## src/rtl/orbit_pixel_plotter_if.sv

```systemverilog
// Bus bundle for orbit_pixel_plotter: the incoming (X,Y) sample stream
// and the framebuffer write/ack port.
// master : plotter side (accepts samples, issues framebuffer writes)
// slave  : environment side (sample source and framebuffer)
interface orbit_pixel_plotter_if #(
   parameter int ADDR_W = 19
) ();
   logic              in_valid;
   logic              in_ready;
   logic [31:0]       in_x;
   logic [31:0]       in_y;
   logic              mem_we;
   logic [ADDR_W-1:0] mem_addr;
   logic [7:0]        mem_data;
   logic              mem_ack;

   modport master (
      input  in_valid, in_x, in_y, mem_ack,
      output in_ready, mem_we, mem_addr, mem_data
   );

   modport slave (
      output in_valid, in_x, in_y, mem_ack,
      input  in_ready, mem_we, mem_addr, mem_data
   );
endinterface

```

## src/rtl/orbit_pixel_plotter.sv

```systemverilog
// orbit_pixel_plotter
// Takes IEEE-754 single (X,Y) samples, truncates them to 32-bit signed
// integers, scales to screen pixels (centre origin, +Y up), clips, and
// plots one pixel per on-screen sample through a write/ack framebuffer port.
// Optional feature macro: TRAIL_ERASE_EN -- keeps a ring of the last
// TRAIL_LEN plotted addresses and erases the oldest pixel once the ring is
// full, so only TRAIL_LEN pixels stay lit.
module orbit_pixel_plotter #(
   parameter int         SCR_W     = 640,
   parameter int         SCR_H     = 480,
   parameter int         SHIFT     = 16,
   parameter int         ADDR_W    = 19,
   parameter logic [7:0] COLOR     = 8'hFF,
   parameter logic [7:0] BG        = 8'h00,
   parameter int         TRAIL_LEN = 64
) (
   input  logic                  clk,
   input  logic                  rst,
   orbit_pixel_plotter_if.master bus,
   output logic [15:0]           drop_cnt,
   output logic                  busy
);

`ifdef TRAIL_ERASE_EN
   typedef enum logic [2:0] {
      ST_IDLE  = 3'd0,
      ST_CONV  = 3'd1,
      ST_SCALE = 3'd2,
      ST_WRITE = 3'd3,
      ST_ERASE = 3'd4
   } state_t;
`else
   typedef enum logic [2:0] {
      ST_IDLE  = 3'd0,
      ST_CONV  = 3'd1,
      ST_SCALE = 3'd2,
      ST_WRITE = 3'd3
   } state_t;
`endif

   localparam logic signed [32:0] HALF_W_S = 33'(SCR_W / 2);
   localparam logic signed [32:0] HALF_H_S = 33'(SCR_H / 2);
   localparam logic signed [32:0] W_MAX_S  = 33'(SCR_W - 1);
   localparam logic signed [32:0] H_MAX_S  = 33'(SCR_H - 1);
   localparam logic signed [32:0] SCR_W_S  = 33'(SCR_W);

`ifdef TRAIL_ERASE_EN
   localparam int PTR_W = (TRAIL_LEN > 1) ? $clog2(TRAIL_LEN) : 1;
   localparam logic [PTR_W:0] RING_FULL = (PTR_W + 1)'(TRAIL_LEN);
`endif

   // Float to integer, truncating toward zero; bit 32 flags Inf/NaN.
   function automatic logic [32:0] fp_to_int(input logic [31:0] f);
      logic [7:0]  e;
      logic [31:0] m;
      logic [31:0] mag;
      logic        inv;
      e   = f[30:23];
      m   = {8'h00, 1'b1, f[22:0]};
      inv = 1'b0;
      if (e == 8'd255) begin
         inv = 1'b1;
         mag = 32'd0;
      end else if (e >= 8'd158) begin
         mag = 32'h7FFF_FFFF;
      end else if (e >= 8'd150) begin
         mag = m << (e - 8'd150);
      end else if (e >= 8'd127) begin
         mag = m >> (8'd150 - e);
      end else begin
         mag = 32'd0;
      end
      return {inv, (f[31] ? (32'd0 - mag) : mag)};
   endfunction

   state_t             state_r;
   logic [31:0]        x_r;
   logic [31:0]        y_r;
   logic signed [31:0] xi_r;
   logic signed [31:0] yi_r;
   logic               inv_r;
   logic               in_ready_r;
   logic               mem_we_r;
   logic [ADDR_W-1:0]  mem_addr_r;
   logic [7:0]         mem_data_r;
   logic [15:0]        drop_cnt_r;
   logic               busy_r;

   logic [32:0]        conv_x_s;
   logic [32:0]        conv_y_s;
   logic signed [31:0] xi_sh_s;
   logic signed [31:0] yi_sh_s;
   logic signed [32:0] px_s;
   logic signed [32:0] py_s;
   logic signed [32:0] addr_full_s;
   logic               on_screen_s;

`ifdef TRAIL_ERASE_EN
   logic [ADDR_W-1:0]  ring_r [TRAIL_LEN];
   logic [PTR_W-1:0]   ring_ptr_r;
   logic [PTR_W:0]     ring_cnt_r;
`endif

   assign bus.in_ready = in_ready_r;
   assign bus.mem_we   = mem_we_r;
   assign bus.mem_addr = mem_addr_r;
   assign bus.mem_data = mem_data_r;
   assign drop_cnt     = drop_cnt_r;
   assign busy         = busy_r;

   // Conversion of the latched sample and pixel/address computation for SCALE.
   always_comb begin
      conv_x_s    = fp_to_int(x_r);
      conv_y_s    = fp_to_int(y_r);
      xi_sh_s     = xi_r >>> SHIFT;
      yi_sh_s     = yi_r >>> SHIFT;
      px_s        = {xi_sh_s[31], xi_sh_s} + HALF_W_S;
      py_s        = HALF_H_S - {yi_sh_s[31], yi_sh_s};
      addr_full_s = (py_s * SCR_W_S) + px_s;
      if (!inv_r && (px_s >= 33'sd0) && (px_s <= W_MAX_S) &&
          (py_s >= 33'sd0) && (py_s <= H_MAX_S)) begin
         on_screen_s = 1'b1;
      end else begin
         on_screen_s = 1'b0;
      end
   end

   // Main FSM with registered handshake, framebuffer and status outputs.
   always_ff @(posedge clk) begin
      if (rst) begin
         state_r    <= ST_IDLE;
         x_r        <= 32'd0;
         y_r        <= 32'd0;
         xi_r       <= 32'sd0;
         yi_r       <= 32'sd0;
         inv_r      <= 1'b0;
         in_ready_r <= 1'b1;
         mem_we_r   <= 1'b0;
         mem_addr_r <= '0;
         mem_data_r <= 8'h00;
         drop_cnt_r <= 16'd0;
         busy_r     <= 1'b0;
`ifdef TRAIL_ERASE_EN
         ring_ptr_r <= '0;
         ring_cnt_r <= '0;
`endif
      end else begin
         case (state_r)
            ST_IDLE: begin
               if (bus.in_valid && in_ready_r) begin
                  x_r        <= bus.in_x;
                  y_r        <= bus.in_y;
                  in_ready_r <= 1'b0;
                  busy_r     <= 1'b1;
                  state_r    <= ST_CONV;
               end
            end
            ST_CONV: begin
               xi_r    <= conv_x_s[31:0];
               yi_r    <= conv_y_s[31:0];
               inv_r   <= conv_x_s[32] | conv_y_s[32];
               state_r <= ST_SCALE;
            end
            ST_SCALE: begin
               if (on_screen_s) begin
                  mem_addr_r <= addr_full_s[ADDR_W-1:0];
                  mem_data_r <= COLOR;
                  mem_we_r   <= 1'b1;
                  state_r    <= ST_WRITE;
               end else begin
                  if (drop_cnt_r != 16'hFFFF) begin
                     drop_cnt_r <= drop_cnt_r + 16'd1;
                  end
                  in_ready_r <= 1'b1;
                  busy_r     <= 1'b0;
                  state_r    <= ST_IDLE;
               end
            end
            ST_WRITE: begin
               if (bus.mem_ack) begin
                  mem_we_r <= 1'b0;
`ifdef TRAIL_ERASE_EN
                  // When full, the slot under the pointer is the oldest pixel:
                  // it is read out for erasing and overwritten with the new one.
                  ring_r[ring_ptr_r] <= mem_addr_r;
                  ring_ptr_r         <= ring_ptr_r + 1'b1;
                  if (ring_cnt_r == RING_FULL) begin
                     mem_addr_r <= ring_r[ring_ptr_r];
                     mem_data_r <= BG;
                     state_r    <= ST_ERASE;
                  end else begin
                     ring_cnt_r <= ring_cnt_r + 1'b1;
                     in_ready_r <= 1'b1;
                     busy_r     <= 1'b0;
                     state_r    <= ST_IDLE;
                  end
`else
                  in_ready_r <= 1'b1;
                  busy_r     <= 1'b0;
                  state_r    <= ST_IDLE;
`endif
               end
            end
`ifdef TRAIL_ERASE_EN
            ST_ERASE: begin
               // First ERASE cycle keeps mem_we low to separate it from the plot write.
               if (!mem_we_r) begin
                  mem_we_r <= 1'b1;
               end else if (bus.mem_ack) begin
                  mem_we_r   <= 1'b0;
                  in_ready_r <= 1'b1;
                  busy_r     <= 1'b0;
                  state_r    <= ST_IDLE;
               end
            end
`endif
            default: begin
               mem_we_r   <= 1'b0;
               in_ready_r <= 1'b1;
               busy_r     <= 1'b0;
               state_r    <= ST_IDLE;
            end
         endcase
      end
   end

endmodule
```

## src/flat_wrapper.sv

```systemverilog
// flat-port wrapper written by rule: the top's interface ports become plain ports
module orbit_pixel_plotter_flat 
#(
   parameter int         SCR_W     = 640,
   parameter int         SCR_H     = 480,
   parameter int         SHIFT     = 16,
   parameter int         ADDR_W    = 19,
   parameter logic [7:0] COLOR     = 8'hFF,
   parameter logic [7:0] BG        = 8'h00,
   parameter int         TRAIL_LEN = 64
)
  (clk, rst, drop_cnt, busy, bus_in_valid, bus_in_x, bus_in_y, bus_mem_ack, bus_in_ready, bus_mem_we, bus_mem_addr, bus_mem_data);
  orbit_pixel_plotter_if #(.ADDR_W(ADDR_W)) bus_i ();
  input  logic clk;
  input  logic rst;
  output logic [15:0] drop_cnt;
  output logic busy;
  input wire logic [$bits(bus_i.in_valid)-1:0] bus_in_valid;
  input wire logic [$bits(bus_i.in_x)-1:0] bus_in_x;
  input wire logic [$bits(bus_i.in_y)-1:0] bus_in_y;
  input wire logic [$bits(bus_i.mem_ack)-1:0] bus_mem_ack;
  output wire logic [$bits(bus_i.in_ready)-1:0] bus_in_ready;
  output wire logic [$bits(bus_i.mem_we)-1:0] bus_mem_we;
  output wire logic [$bits(bus_i.mem_addr)-1:0] bus_mem_addr;
  output wire logic [$bits(bus_i.mem_data)-1:0] bus_mem_data;
  assign bus_i.in_valid = bus_in_valid;
  assign bus_i.in_x = bus_in_x;
  assign bus_i.in_y = bus_in_y;
  assign bus_i.mem_ack = bus_mem_ack;
  assign bus_in_ready = bus_i.in_ready;
  assign bus_mem_we = bus_i.mem_we;
  assign bus_mem_addr = bus_i.mem_addr;
  assign bus_mem_data = bus_i.mem_data;
  orbit_pixel_plotter #(.SCR_W(SCR_W), .SCR_H(SCR_H), .SHIFT(SHIFT), .ADDR_W(ADDR_W), .COLOR(COLOR), .BG(BG), .TRAIL_LEN(TRAIL_LEN)) u_core (.clk(clk), .rst(rst), .bus(bus_i), .drop_cnt(drop_cnt), .busy(busy));
endmodule
```

## config.mk

```make
export PLATFORM = asap7
export DESIGN_NAME = orbit_pixel_plotter_flat
export DESIGN_NICKNAME = d
export VERILOG_FILES = /design/src/rtl/orbit_pixel_plotter_if.sv /design/src/rtl/orbit_pixel_plotter.sv /design/src/flat_wrapper.sv
export SDC_FILE = /design/constraint.sdc
export NUM_CORES = 1
export LEC_CHECK = 0
export ABC_AREA = 1
export BUFFER_PORTS_ARGS = -buffer_cell BUFx2_ASAP7_75t_R
export CELL_PAD_IN_SITES_DETAIL_PLACEMENT = 1
export CELL_PAD_IN_SITES_GLOBAL_PLACEMENT = 1
export CORE_ASPECT_RATIO = 2
export CORE_MARGIN = 2
export CORE_UTILIZATION = 49
export CORNER = BC
export CTS_BUF_LIST = BUFx8_ASAP7_75t_R
export DETAILED_ROUTE_END_ITERATION = 8
export PLACE_DENSITY = 0.83
export SLEW_MARGIN = 20
export SYNTH_ARGS = -nofsm -noshare
export SYNTH_HDL_FRONTEND = slang
export SYNTH_SLANG_ARGS = --single-unit
```

## constraint.sdc

```tcl
# times in ps, capacitances in fF
create_clock -name clk -period 480 [get_ports clk]
set_input_delay 24 -clock clk [delete_from_list [all_inputs] [get_ports clk]]
set_output_delay 24 -clock clk [all_outputs]
set_load 5 [all_outputs]
```

## asap7_excerpts/config.mk

```make
# From asap7/config.mk (excerpt)
# A value set with ?= is a default, which the design's own settings replace.
export DONT_USE_CELLS          = *x1p*_ASAP7* *xp*_ASAP7*
export DONT_USE_CELLS          += SDF* ICG*
export MIN_ROUTING_LAYER       ?= M2
export MIN_CLK_ROUTING_LAYER   ?= M4
export MAX_ROUTING_LAYER       ?= M7
```

## asap7_excerpts/tech.lef

```lef
# From asap7/lef/asap7_tech_1x_201209.lef (excerpt)
LAYER M1
  TYPE ROUTING ;
  DIRECTION VERTICAL ;
  PITCH 0.036 ;
  WIDTH 0.018 ;
END M1
LAYER M2
  TYPE ROUTING ;
  DIRECTION HORIZONTAL ;
  WIDTH 0.018 ;
  PITCH 0.045 0.036 ;
END M2
LAYER M3
  TYPE ROUTING ;
  DIRECTION VERTICAL ;
  PITCH 0.036 ;
  WIDTH 0.018 ;
END M3
LAYER M4
  TYPE ROUTING ;
  DIRECTION HORIZONTAL ;
  PITCH 0.048 ;
  WIDTH 0.024 ;
END M4
LAYER M5
  TYPE ROUTING ;
  DIRECTION VERTICAL ;
  PITCH 0.048 ;
  WIDTH 0.024 ;
END M5
LAYER M6
  TYPE ROUTING ;
  DIRECTION HORIZONTAL ;
  PITCH 0.064 ;
  WIDTH 0.032 ;
END M6
LAYER M7
  TYPE ROUTING ;
  DIRECTION VERTICAL ;
  PITCH 0.064 ;
  WIDTH 0.032 ;
  TYPE ROUTING ;
  DIRECTION VERTICAL ;
END M7
# From asap7/lef/asap7sc7p5t_28_R_1x_220121a.lef (excerpt)
SITE asap7sc7p5t
  CLASS CORE ;
  SIZE 0.054 BY 0.270 ;
END asap7sc7p5t
```

## asap7_excerpts/setRC.tcl

```tcl
# From asap7/setRC.tcl (excerpt)
# kohm/um and fF/um, for estimates until the routed wires are extracted.
set_layer_rc -layer M2 -resistance 4.62311E-02 -capacitance 1.84542E-01
set_layer_rc -layer M3 -resistance 3.63251E-02 -capacitance 1.53955E-01
set_layer_rc -layer M4 -resistance 2.03083E-02 -capacitance 1.89434E-01
set_layer_rc -layer M5 -resistance 1.93005E-02 -capacitance 1.71593E-01
set_layer_rc -layer M6 -resistance 1.18619E-02 -capacitance 1.76146E-01
set_layer_rc -layer M7 -resistance 1.25311E-02 -capacitance 1.47030E-01
set_wire_rc -signal -resistance 3.23151E-02 -capacitance 1.73323E-01
set_wire_rc -clock -resistance 5.13971E-02 -capacitance 1.44549E-01
```

## asap7_excerpts/cells.lib

```liberty
/* Excerpt of the cell library that the flow read, with its values unchanged. It holds, for a
   selection of cell families, the type with the most total area after synthesis (run 1). Some cells
   of the worst setup path after synthesis (run 1) are included. Some of that path's arcs have their
   delay table, in full. The other tables are samples, cut to their first index points. Units and
   nominal conditions, the same in each file, are given once. Everything else is left out. */
/* asap7/lib/NLDM/asap7sc7p5t_AO_RVT_FF_nldm_211120.lib.gz */
library (asap7sc7p5t_AO_RVT_FF_nldm_211120) {
  delay_model : table_lookup;
  capacitive_load_unit (1,ff);
  leakage_power_unit : "1pW";
  time_unit : "1ps";
  voltage_unit : "1V";
  nom_temperature : 0;
  nom_voltage : 0.77;
  operating_conditions (PVT_0P77V_0C) {
    process : 1;
    temperature : 0;
    voltage : 0.77;
  }
  lu_table_template (delay_template_7x7_x1) {
    variable_1 : input_net_transition;
    variable_2 : total_output_net_capacitance;
  }
  cell (AOI21x1_ASAP7_75t_R) {
    area : 0.11664;
    leakage_power () {
      value : 80.7926;
    }
    pin (Y) {
      direction : output;
      function : "(!A1 * !B) + (!A2 * !B)";
      timing () {
        related_pin : "A2";
        timing_sense : negative_unate;
        timing_type : combinational;
        cell_fall (delay_template_7x7_x1) {
          index_1 ("5, 10, 20, 40, 80, 160, 320");
          index_2 ("0.36, 0.72, 1.44, 2.88, 5.76, 11.52, 23.04");
          values ( \
            "5.28739, 6.04325, 7.53782, 10.4532, 16.2292, 27.7124, 50.6482", \
            "6.09042, 6.92913, 8.51255, 11.4528, 17.2284, 28.7081, 51.6415", \
            "7.27869, 8.257, 10.0469, 13.3079, 19.2672, 30.7599, 53.7138", \
            "8.80713, 10.0276, 12.2812, 16.0728, 22.8223, 34.6304, 57.8211", \
            "10.6259, 12.1806, 15.0858, 19.9442, 28.0086, 41.7777, 65.9898", \
            "12.4408, 14.5163, 18.3379, 24.6605, 35.0639, 52.0002, 79.5006", \
            "13.6855, 16.3585, 21.3921, 29.8121, 43.5337, 65.3478, 99.3846" \
          );
        }
      }
    }
    pin (A1) {
      direction : input;
      capacitance : 1.23979;
      rise_capacitance : 1.22328;
      fall_capacitance : 1.23979;
    }
    pin (A2) {
      direction : input;
      capacitance : 1.08977;
      rise_capacitance : 1.08884;
      fall_capacitance : 1.08977;
    }
    pin (B) {
      direction : input;
      capacitance : 1.24162;
      rise_capacitance : 1.24162;
      fall_capacitance : 1.23913;
    }
  }
}
/* asap7/lib/NLDM/asap7sc7p5t_INVBUF_RVT_FF_nldm_220122.lib.gz */
library (asap7sc7p5t_INVBUF_RVT_FF_nldm_211120) {
  lu_table_template (delay_template_7x7_x1) {
    variable_1 : input_net_transition;
    variable_2 : total_output_net_capacitance;
  }
  cell (BUFx4f_ASAP7_75t_R) {
    area : 0.11664;
    pin (Y) {
      direction : output;
      function : "A";
      timing () {
        related_pin : "A";
        timing_sense : positive_unate;
        timing_type : combinational;
        cell_fall (delay_template_7x7_x1) {
          index_1 ("5, 10, 20, 40, 80, 160, 320");
          index_2 ("2.88, 5.76, 11.52, 23.04, 46.08, 92.16, 184.32");
          values ( \
            "12.8191, 15.0062, 18.7808, 25.7411, 39.3084, 66.2967, 120.204", \
            "14.5053, 16.6978, 20.4654, 27.4395, 41.0018, 67.9863, 121.897", \
            "17.5658, 19.7144, 23.497, 30.4303, 44.0261, 70.997, 124.906", \
            "22.1217, 24.4244, 28.3201, 35.3996, 48.9658, 75.9369, 129.852", \
            "28.497, 30.9928, 35.071, 42.2038, 55.8164, 82.6524, 136.587", \
            "37.385, 40.1285, 44.4614, 51.7337, 65.3104, 92.2917, 146.166", \
            "50.1911, 53.2921, 58.1079, 65.806, 79.5884, 106.472, 160.174" \
          );
        }
      }
    }
    pin (A) {
      direction : input;
      capacitance : 1.08995;
      rise_capacitance : 1.08995;
      fall_capacitance : 1.08939;
    }
  }
}
/* asap7/lib/NLDM/asap7sc7p5t_OA_RVT_FF_nldm_211120.lib.gz */
library (asap7sc7p5t_OA_RVT_FF_nldm_211120) {
  cell (OAI21x1_ASAP7_75t_R) {
    area : 0.11664;
    leakage_power () {
      value : 91.5746;
    }
    pin (Y) {
      direction : output;
      function : "(!A1 * !A2) + (!B)";
    }
    pin (A1) {
      direction : input;
      capacitance : 1.23921;
      rise_capacitance : 1.23921;
      fall_capacitance : 1.22492;
    }
    pin (A2) {
      direction : input;
      capacitance : 1.07892;
      rise_capacitance : 1.07761;
      fall_capacitance : 1.07892;
    }
    pin (B) {
      direction : input;
      capacitance : 1.37889;
      rise_capacitance : 1.37827;
      fall_capacitance : 1.37889;
    }
  }
}
/* asap7/lib/NLDM/asap7sc7p5t_SEQ_RVT_FF_nldm_220123.lib */
library (asap7sc7p5t_SEQ_RVT_FF_nldm_220123) {
  power_lut_template (passive_power_template_7x1) {
    variable_1 : input_transition_time;
  }
  cell (DFFHQNx1_ASAP7_75t_R) {
    area : 0.2916;
    leakage_power () {
      value : 150.698;
    }
    pin (QN) {
      direction : output;
      function : "IQN";
    }
    pin (CLK) {
      direction : input;
      capacitance : 0.52201;
      rise_capacitance : 0.517449;
      fall_capacitance : 0.52201;
      internal_power () {
        when : "(!D * !QN)";
        fall_power (passive_power_template_7x1) {
          index_1 ("5, 10, 20");
          values ( \
            "0.729938, 0.724046, 0.718802" \
          );
        }
      }
    }
    pin (D) {
      direction : input;
      capacitance : 0.62135;
      rise_capacitance : 0.62135;
      fall_capacitance : 0.619256;
    }
    ff (IQN,IQNN) {
      clocked_on : "CLK";
      next_state : "!D";
    }
  }
}
```

The excerpt's cells in the synthesized netlist (run 1)

Instances and area:

| library cell                  | count | area of all instances (µm²) |
|---|---|---|
| DFFHQNx1                      | 138   | 40.241 |
| AOI21x1                       | 331   | 38.608 |
| OAI21x1                       | 279   | 32.543 |
| BUFx4f                        | 2     | 0.233 |
| types not in the excerpt (39) | 1736  | 153.629 |
| total                         | 2486  | 265.254 |

Slew, load and delay along the worst setup path after synthesis (run 1)

OpenSTA, ideal clock, no wires.

Path type: reg2reg
Launch clock arrival: 0.0 ps

Arcs:

| library cell | arc       | edge in and out | input transition (ps) | output load (fF) | cell delay (ps) |
|---|---|---|---|---|---|
| DFFHQNx1     | CLK to QN | rise to fall    | 0.0                   | 1.09             | 32.5 |
| BUFx4f       | A to Y    | fall to fall    | 15.2                  | 6.91             | 19.0 |
| OAI21x1      | A2 to Y   | fall to rise    | 12.1                  | 8.38             | 28.9 |
| NAND3x2      | A to Y    | rise to fall    | 53.5                  | 4.59             | 16.5 |
| AOI21x1      | A2 to Y   | fall to rise    | 24.2                  | 9.21             | 33.9 |
| INVx3        | A to Y    | rise to fall    | 58.6                  | 4.97             | 15.3 |
| NAND2x2      | B to Y    | fall to rise    | 19.9                  | 11.23            | 24.8 |
| BUFx12f      | A to Y    | rise to rise    | 41.9                  | 12.78            | 21.7 |
| AOI21x1      | A2 to Y   | rise to fall    | 12.0                  | 1.86             | 9.7 |
| AO21x2       | B to Y    | fall to fall    | 14.6                  | 3.31             | 23.4 |
| NOR2x2       | B to Y    | fall to rise    | 13.1                  | 2.16             | 9.2 |
| OAI21x1      | A2 to Y   | rise to fall    | 12.6                  | 1.28             | 8.7 |
| NAND3x1      | C to Y    | fall to rise    | 12.5                  | 1.09             | 14.4 |
| AOI21x1      | A2 to Y   | rise to fall    | 17.2                  | 2.18             | 11.3 |
| AOI21x1      | A2 to Y   | fall to rise    | 16.9                  | 9.84             | 33.8 |
| NOR3x2       | A to Y    | rise to fall    | 61.9                  | 4.07             | 21.2 |
| NAND2x2      | A to Y    | fall to rise    | 24.3                  | 4.37             | 18.0 |
| OAI21x1      | A2 to Y   | rise to fall    | 21.5                  | 1.77             | 11.1 |
| INVx1        | A to Y    | fall to rise    | 19.0                  | 1.08             | 9.9 |
| NAND2x1      | B to Y    | rise to fall    | 11.8                  | 1.24             | 7.9 |
| AOI21x1      | A1 to Y   | fall to rise    | 11.4                  | 0.62             | 7.9 |

Arrival time: 379.0 ps
Required time: 464.8 ps
Path slack: 85.8 ps

==> results.md, run 1 <==
* Via/cell ratio at 7.45
* Most common cell after layout, fill and taps aside: NAND2x1
* Die width at 20.5 µm
* Type of the most critical hold path: in2reg
* Synth Net Count at 2565
* Clock transition at path regs at 18 ps
* Synthesized cell area at ~270 µm²
* Pwr Density at 10200 mW/mm²
* Final count of negative-setup-slack endpoints at 0
* Sequential fraction of the synthesis area at 0.152
* Initial DRC Count at between 200 and 300
* Die Y at 36.9 µm
* Total track usage at 0.123
* Yosys cell types at 43
* Top cells by area, synth: DFFHQNx1, AOI21x1, OAI21x1
* H-tree level count at 4
* Post-synth top area share at 0.152
* Slew headroom at 0.266
* Status: complete, no violations
* N_diodes at 0
* Area growth syn-to-layout at 8.98%
* IO Count at around 110
* PostCTS Resize Cnt at 0
* XOR/XNOR Fraction of Synth Area at 0.0364
* Final hold vios at 0
* Row count at 121
* DRC at 0
* Largest family of logic cells by synthesized area: compound AO/OA/AOI/OAI gates
* Synth warnings at 1
* DRT Pass-1 Iters at 4
* Worst slew pin tran at 235 ps
* Crit share post-route at 0.952
* Congestion Overflow GR at 0
* Share of layout cells above drive strength 1 at 0.266
* Post-Syn Instances at 2486
* Vias in the first global route at roughly 21000
* Compound-cell area share of the yosys netlist at 0.407
* CTS tree: built
* Syn Area/Cell at ~0.11 µm²
* Ys flop type: DFFHQNx1
* Dpl ws at 37.5 ps
* Port bufs at ~110
* Nets at between 2000 and 3000
* Min cycle time layout at 457 ps
* Critical path arrival at 494 ps
* Clk Latency, worst-skew pair at between 50 and 60 ps
* Final worst slack at 23.1 ps
* TritonCTS Buffers at 17
* TritonCTS Sinks at 138
* Vias at 21700
* Critical Path RT at 518 ps
* Simple-Gate Fraction of Synth Area at 0.305
* Crit end category: flip-flop
* Longest Clk Path Bufs at 2
* CP max FO at 25
* Fill count at 4196
* Worst VDD drop at 5200 µV
* Post-synthesis adder-cell area fraction at 0.00896
* Initial core utilization at 0.496
* Routed len/inst at approximately 2.7 µm
* Post-route ant nets at 0
* Root buffer cell: BUFx8
* Static Leakage at 187 nW
* GP Congestion at 0.665
* Clock Skew at between 5 and 6 ps
* Most frequent cells in the layout: NAND2x1, AOI21x1, INVx1
* Total Wirelength at 7730 µm
* Setup tns final at 0 ps
* Final Max Slew Viols at 0
* Hold Crit Depth at 4
* Max frequency at 2190 MHz
* Setup Crit Path Kind: reg2reg
* Worst r2r path cells at 19
* Ys async rst share at 0
* Core Region at 535 µm²
* Die area at 755 µm²
* Max Cap Violations at 0
* Crit start category: flip-flop
* Global-route wire length before repair at between 10000 and 15000 µm
* Dpl hpwl at 6250 µm
* Leading area contributor after synthesis: DFFHQNx1
* Largest net degree at the start of global routing at 62
* Unrepaired setup endpoints after global routing: no
* Seq cells post-synth at 138
## Yosys cell counts, types with 45 or more instances
cell type  count
AND2x2        91
AO21x1       187
AOI21x1      331
BUFx2        138
DFFHQNx1     138
INVx1        282
NAND2x1      345
NAND3x1       45
NOR2x1       246
OA21x2       165
OAI21x1      279
XOR2x2        48
## routing by layer
layer	routed length, µm	up-vias	global-route usage
M3	4520	987	0.304
M1	-	8507	-
M2	2200	12000	0.202
M7	16	-	0.00228
M5	543	4	0.0591
M4	456	185	0.0201
M6	1	4	0.000163
## critical path: stages, from the launching register on
cell      delay, ps
DFFHQNx1         68
OAI21x1          33
NAND2x1          14
NAND2x1          20
NAND2x1          11
NAND2x1          12
BUFx3            34
OAI21x1          20
AOI21x1          18
OAI21x1          13
NAND2x1          24
AOI21x1          17
OA21x2           22
NOR2x1            9
AOI21x1          11
NOR2x1           21
NAND2x1          20
AND2x2           23
XOR2x2           21
AOI21x1           8
## stage by stage
stage | power (W) | cells | hold slack [ps] | utilization | instance area [µm²]
finish | 0.00294 | 2909 | 7.93 | 0.541 | 289
global route | 0.00304 | 2909 | 6.80 | 0.541 | 289
CTS | 0.00293 | 2909 | 0.926 | 0.541 | 289
detailed placement | 0.00253 | 2749 | 36.3 | 0.514 | 275
global placement | 0.00249 | 2749 | 35.9 | 0.514 | 275
floorplan | 0.00230 | 2486 | 26.7 | - | 265
## cell families after synthesis
family          after synthesis
buf+inv                     438
flops                       138
xor+xnor                     60
simple gates                850
compound gates              988
fa+ha+maj                    12
## worst paths after layout
kind	from	end	slack, ps
setup / recovery	u_core.y_r[24]$_SDFFE_PP0P_	u_core.yi_r[16]$_SDFFE_PP0P_	23
hold / removal	bus_in_y[20]	u_core.y_r[20]$_SDFFE_PP0P_	8
setup reg to reg	u_core.y_r[24]$_SDFFE_PP0P_	u_core.yi_r[16]$_SDFFE_PP0P_	23
hold reg to reg	u_core.bus.mem_addr[5]$_SDFFE_PP0P_	u_core.bus.mem_addr[5]$_SDFFE_PP0P_	36
## power breakdown
group	switching (W)	leakage, nW	internal, W
logic	0.00126	160	0.000744
clock network	0.000208	3.67	0.000182
registers	0.0000544	22.5	0.000497
total	0.00152	187	0.00142
## repair_timing
item / 4_1_cts / 5_1_grt
setup buffers: 0 / 0
hold buffers: 128 / 0
setup endpoints to repair: 0 / 0
hold endpoints to repair: 65 / 0
## area by class of cell
class | instances | area, µm² | share of cell area
clock buffers | 17 | 2.97 | 0.0103
clock inverters | 15 | 2.25 | 0.00777
inverters | 286 | 12.6 | 0.0436
multi-input cells | 1910 | 201 | 0.695
flip-flops and latches | 138 | 40.3 | 0.139
well taps | 242 | 7.06 | 0.0244
repair buffers | 301 | 23.1 | 0.0799
## state kept, by name, summed over array words and instances (netlist names)
signal and cells:
u_core.busy 1, u_core.yi_r 16, u_core.inv_r 1, u_core.bus.mem_addr 19, u_core.bus.in_ready 1, u_core.drop_cnt 16, u_core.state_r 2, u_core.xi_r 16
u_core.x_r 32, u_core.bus.mem_we 1, u_core.bus.mem_data 1, u_core.y_r 32
No activity file was read; power rests on OpenSTA's default activity.
==> inputs of run 2 (changes only) <==
- GPL_TIMING_DRIVEN: default -> 0
==> run 2 against run 1 <==
  * Hold slack lost 1.1 ps
  * Combinational power grew 2%
  * Fmax shrank 1.4%
  * Largest cell class unchanged
==> results.md, run 2 (synthesis gave the netlist of run 1 again) <==
* Vias at 22400 (+3.4%)
* Final hold vios at 0 (unchanged)
* Area after DPL at 281 µm² (+2.2%)
* Post-route cell area at 294 µm² (+1.8%)
* Dpl hpwl at 7100 µm (+14%)
* Max Cap Violations at 0 (unchanged)
* Vias in the first global route at 22300 (+4.1%)
* Pwr Density at 10100 mW/mm² (-1.2%)
* Largest net degree at the start of global routing at 17 (-73%)
* TritonCTS Buffers at 17 (unchanged)
* IO Count at 114 (unchanged)
* Global-route wire length before repair at 12600 µm (+7.1%)
* WL M3 at 4910 µm (+8.6%)
* Die area at 755 µm² (unchanged)
* Die width at 20.5 µm (unchanged)
* Unrepaired setup endpoints after global routing: no
* Worst path cell trace: BUFx2 > NOR2x1 > AOI21x1 > OAI21x1 > NOR2x1 > NOR2x1 > BUFx3 > NAND2x1 > NOR2x1 > OAI21x1 > NAND3x1 > AOI21x1 > OAI21x1 > AOI21x1 > AOI21x1 > NOR2x1 > NAND2x1 > AND2x2 > XOR2x2 > AOI21x1
* Type of the most critical hold path: in2reg
* Die Y at 36.9 µm (unchanged)
* Critical path arrival at 503 ps (+9 ps)
* Final count of negative-setup-slack endpoints at 0 (unchanged)
* CP max FO at 10 (-60%)
* Initial core utilization at 0.496 (unchanged)
* Most common cell after layout, fill and taps aside: BUFx2
* Critical Path RT at 520 ps (+2 ps)
* Final Max Slew Viols at 0 (unchanged)
* TritonCTS Sinks at 138 (unchanged)
* Min cycle time layout at 463 ps (+6.44 ps)
* Fill count at 4329 (+3.2%)
* Setup tns final at 0 ps (unchanged)
* Status: complete, no violations
* Hold slack at 6.81 ps (-1.12 ps)
* M4 wire length at 499 µm (+9.4%)
* Root buffer cell: BUFx8
* Max frequency at 2160 MHz (-1.4%)
* Clk Latency, worst-skew pair at 55 ps (+2 ps)
* Total Wirelength at 8430 µm (+9.0%)
* Crit start category: flip-flop
* Share of layout cells above drive strength 1 at 0.288 (+0.0226)
* Congestion Overflow GR at 0 (unchanged)
* Routed len/inst at 2.81 µm (+5.6%)
* DRC at 0 (unchanged)
* Worst VDD drop at 4330 µV (-17%)
* Port bufs at 113 (unchanged)
* DRT Pass-1 Iters at 4 (unchanged)
* PostCTS Resize Cnt at 0 (unchanged)
* Setup Crit Path Kind: reg2reg
* Via/cell ratio at 7.46 (+0.23%)
* Crit share post-route at 0.965 (+0.0134)
* Total track usage at 0.134 (+0.0109)
* CTS tree: built
* Core Region at 535 µm² (unchanged)
* Clock transition at path regs at 18 ps (about the same)
* M2 WL at 2270 µm (+3.3%)
* Critical path's slowest cell: DFFHQNx1
* Slowest stage delay, CP at 41 ps (-26 ps)
* CP top delay family: simple AND/OR/NAND/NOR gates
* Worst slew pin tran at 90.0 ps (-145 ps)
* Slew headroom at 0.719 (+0.452)
* N_diodes at 0 (unchanged)
* Most frequent cells in the layout: BUFx2, NAND2x1, AOI21x1
* Row count at 121 (unchanged)
* Static Leakage at 190 nW (+2.0%)
* Clock Skew at 7.29 ps (+2.05 ps)
* Longest Clk Path Bufs at 2 (unchanged)
* Post-route ant nets at 0 (unchanged)
* H-tree level count at 4 (unchanged)
* Area growth syn-to-layout at 11.0%
* Crit end category: flip-flop
* Final core utilization at 0.551 (+0.00996)
* GP Congestion at 0.664 (-0.12%)
* Initial DRC Count at 316 (+10%)
* Nets at 2826 (+3.4%)
* WP buf/inv at 2 (+1)
run 2: timing repair:
item                      4_1_cts  5_1_grt
hold endpoints to repair       65        0
hold buffers                  129        0
setup buffers                   0        0
run 2: tightest hold or removal path: stages:
cell    delay, ps
BUFx2          11
BUFx2          12
BUFx2          12
OA21x2         16
run 2: final timing paths:
check | from | slack, ps | to | depth (start not counted)
setup / recovery | u_core.y_r[25]$_SDFFE_PP0P_ | 17 | u_core.yi_r[16]$_SDFFE_PP0P_ | 20
hold / removal | bus_in_y[20] | 7 | u_core.y_r[20]$_SDFFE_PP0P_ | 4
hold reg to reg | u_core.bus.mem_addr[4]$_SDFFE_PP0P_ | 36 | u_core.bus.mem_addr[4]$_SDFFE_PP0P_ | 1
setup reg to reg | u_core.y_r[25]$_SDFFE_PP0P_ | 17 | u_core.yi_r[16]$_SDFFE_PP0P_ | 20
run 2: metal layers:
metal	share of wire	vias up	track usage
M6	0.00024	8	0.000408
M2	0.27	12300	0.211
M4	0.059	284	0.0213
M7	0.0036	-	0.00404
M1	-	8694	-
M5	0.085	8	0.0740
M3	0.58	1063	0.331
run 2: area by class of cell:
type	instances	area, µm²	share of cell area
plain buffers	152	11.6	0.0395
multi-input cells	1910	201	0.682
repair buffers	242	17.6	0.0599
clock inverters	15	1.46	0.00495
well taps	242	7.06	0.0240
flip-flops and latches	138	40.2	0.137
inverters	286	12.6	0.0427
clock buffers	17	2.97	0.0101
run 2: where the power goes:
part	switching, W	internal [W]
Sequential	0.0000437	0.000497
Combinational	0.00129	0.000746
Clock	0.000203	0.000178
Total	0.00154	0.00142
run 2: per-stage QoR:
stage | std cells | power [W] | setup WS, ps
finish | 3002 | 0.00296 | 16.7
global route | 3002 | 0.00305 | 10.3
CTS | 3002 | 0.00294 | 33.4
detailed placement | 2841 | 0.00255 | 34.4
global placement | 2841 | 0.00252 | 38.1
floorplan | 2486 | 0.00230 | 85.8
==> inputs of run 3 (changes only) <==
- ABC_AREA: 1 -> default
- CORE_UTILIZATION: 49 -> 50
- PLACE_DENSITY: 0.83 -> 0.84
==> run 3 against run 2 <==
  * Critical path depth fell by 5
  * Combinational power decreased by 19%
  * Total power down 12%
  * Area after synthesis is 10% lower
  * Final area fell by 9.9%
  * Clock power rose by 3%
  * Core utilization rose by 1.4 points
  * Hold slack worse by 5.1 ps
  * Clock skew down 1.3 ps
  * Sequential power increased by 3%
  * Global-route usage up 0.75 points
==> results.md, run 3 <==
* Min cycle time layout at 431 ps (-32.7 ps)
* XOR/XNOR Fraction of Synth Area at 0.0634 (+0.0270)
* Setup Fix Bufs, Post-CTS at 0 (unchanged)
* Worst path depth at 15 (-25%)
* Crit start category: flip-flop
* Simple-Gate Fraction of Synth Area at 0.263 (-0.0416)
* Slowest stage delay, CP at 56 ps (+15 ps)
* Die Y at 34.9 µm (-5.4%)
* Crit share post-route at 0.897 (-0.0681)
* Most common cell after layout, fill and taps aside: BUFx2
* Worst path cell trace: BUFx3 > BUFx4f > BUFx2 > BUFx2 > AND3x1 > AO221x1 > AO21x1 > AND4x1 > OR4x1 > OR4x1 > OAI21x1 > BUFx4f > AO31x2 > XNOR2x2 > AOI21x1
* Status: complete, no violations
* Largest net degree at the start of global routing at 17 (unchanged)
* Via/cell ratio at 8.77 (+17%)
* N_diodes at 0 (unchanged)
* DRT Pass-1 Iters at 4 (unchanged)
* Dpl hpwl at 6780 µm (-4.5%)
* Clk Latency, worst-skew pair at 57 ps (+2 ps)
* Nets at 2362 (-16%)
* Synth warnings at 1 (unchanged)
* Non-Filler Instances at 2522 (-16%)
* Clock Skew at 5.97 ps (-1.32 ps)
* Post-synth top area share at 0.169 (+0.0168)
* Max frequency at 2320 MHz (+7.6%)
* Root buffer cell: BUFx8
* Hold slack at 1.71 ps (-5.11 ps)
* Post-synthesis adder-cell area fraction at 0.0116 (+0.00264)
* Max Cap Violations at 0 (unchanged)
* Unrepaired setup endpoints after global routing: no
* Setup Crit Path Kind: reg2reg
* Slew headroom at 0.787 (+0.0684)
* TritonCTS Buffers at 17 (unchanged)
* Vias in the first global route at 20900 (-6.3%)
* Clock transition at path regs at 18 ps (about the same)
* Static Leakage at 185 nW (-2.9%)
* Setup tns final at 0 ps (unchanged)
* Worst r2r path cells at 15 (-25%)
* DRC at 0 (unchanged)
* Post-Syn Instances at 2052 (-17%)
* H-tree level count at 4 (unchanged)
* Synth Net Count at 2131 (-17%)
* Top cells by count, synth: OA211x2, NAND2x1, INVx1
* GP Congestion at 0.704 (+5.9%)
* Compound-cell area share of the yosys netlist at 0.399 (-0.00755)
* WP buf/inv at 5 (+3)
* Yosys cell types at 53 (+23%)
* Cell with the most instances after synthesis: OA211x2
* Congestion Overflow GR at 0 (unchanged)
* Critical Path RT at 523 ps (+3 ps)
* Sequential fraction of the synthesis area at 0.169 (+0.0168)
* Vias at 22100 (-1.3%)
* Total Wirelength at 8450 µm (+0.21%)
* Leading area contributor after synthesis: DFFHQNx1
* Crit end category: flip-flop
* Initial core utilization at 0.509 (+0.0123)
* Critical path's slowest cell: DFFHQNx1
* Share of layout cells above drive strength 1 at 0.490 (+0.201)
* Total track usage at 0.142 (+0.00755)
* Worst slew pin tran at 68.1 ps (-21.9 ps)
* Most frequent cells in the layout: BUFx2, OA211x2, NAND2x1
* Ys async rst share at 0 (unchanged)
* Longest Clk Path Bufs at 2 (unchanged)
* Top cells by area, synth: DFFHQNx1, OA211x2, NAND2x1
* Final count of negative-setup-slack endpoints at 0 (unchanged)
* Die area at 679 µm² (-10%)
* Post-route ant nets at 0 (unchanged)
* Critical path arrival at 473 ps (-30 ps)
* Largest family of logic cells by synthesized area: compound AO/OA/AOI/OAI gates
* PostCTS Resize Cnt at 0 (unchanged)
* CP max FO at 10 (unchanged)
* Core Region at 470 µm² (-12%)
* TritonCTS Sinks at 138 (unchanged)
* Syn Area/Cell at 0.116 µm² (+9.1%)
* Ys flop type: DFFHQNx1
* CTS hold repair buffers at 85 (-34%)
* Die width at 19.5 µm (-4.9%)
* Routed len/inst at 3.35 µm (+19%)
* Synthesized cell area at 239 µm² (-10%)
* Type of the most critical hold path: in2reg
* Final hold vios at 0 (unchanged)
* Placed cells at 2391 (-16%)
* Pwr Density at 9810 mW/mm² (-2.4%)
* Port bufs at 113 (unchanged)
* Final Max Slew Viols at 0 (unchanged)
* Area growth syn-to-layout at 11.1%
* Hold Crit Depth at 3 (-1)
* Seq cells post-synth at 138 (unchanged)
* CP top delay family: buffers and inverters
* Row count at 113 (-6.6%)
* Final core utilization at 0.565 (+0.0145)
* IO Count at 114 (unchanged)
* Worst VDD drop at 3170 µV (-27%)
* Global-route wire length before repair at 12100 µm (-3.7%)
* Total Power at 0.00260 W (-12%)
* Initial DRC Count at 599 (+90%)
* CTS tree: built
## run 3: kinds of logic (layout without fill, tap and decap cells)
kind of cell | count (synthesis) | in the layout
compound gates | 770 | 770
xor+xnor | 93 | 93
fa+ha+maj | 15 | 15
buf+inv | 356 | 600
flops | 138 | 138
simple gates | 680 | 680
## run 3: stage by stage
step | setup WS (ps) | cell area [µm²]
3_5_place_dp | 50.2 | 254
3_3_place_gp | 57.0 | 254
6_report | 49.4 | 265
5_1_grt | 38.3 | 265
2_1_floorplan | 79.2 | 239
4_1_cts | 50.5 | 264
## run 3: final cells by class
cell class	instances	area, µm²
multi-input cells	1558	176
well taps	226	6.59
repair buffers	212	15.5
plain buffers	193	15.3
flip-flops and latches	138	40.2
inverters	163	7.16
clock inverters	14	1.41
clock buffers	18	3.15
fillers	3575	204
## run 3: report_power, final
part / leakage, nW / total (W) / internal (W) / switching, W
logic: 159 / 0.00165 / 0.000758 / 0.000896
registers: 22.5 / 0.000555 / 0.000505 / 0.0000507
clock network: 3.63 / 0.000393 / 0.000187 / 0.000206
## run 3: final timing paths
kind,start,endpoint,slack (ps)
worst min-delay path,bus_in_x[9],u_core.x_r[9]$_SDFFE_PP0P_,2
worst min register to register,u_core.inv_r$_SDFFE_PP0P_,u_core.inv_r$_SDFFE_PP0P_,42
worst max register to register,u_core.y_r[23]$_SDFFE_PP0P_,u_core.yi_r[28]$_SDFFE_PP0P_,49
worst max-delay path,u_core.y_r[23]$_SDFFE_PP0P_,u_core.yi_r[28]$_SDFFE_PP0P_,49
## run 3: routing by layer
metal  GRT usage  vias to the layer above  wire length [µm]
M7        0.0111                        -                76
M6      0.000269                       18                 3
M5        0.0839                       22               753
M4        0.0294                      408               683
M3         0.337                     1597              4660
M2         0.223                    12100              2280
M1             -                     7974                 -
## run 3: tightest hold or removal path, stage by stage
cell and delay (ps):
BUFx2 11, BUFx2 12, OA211x2 21
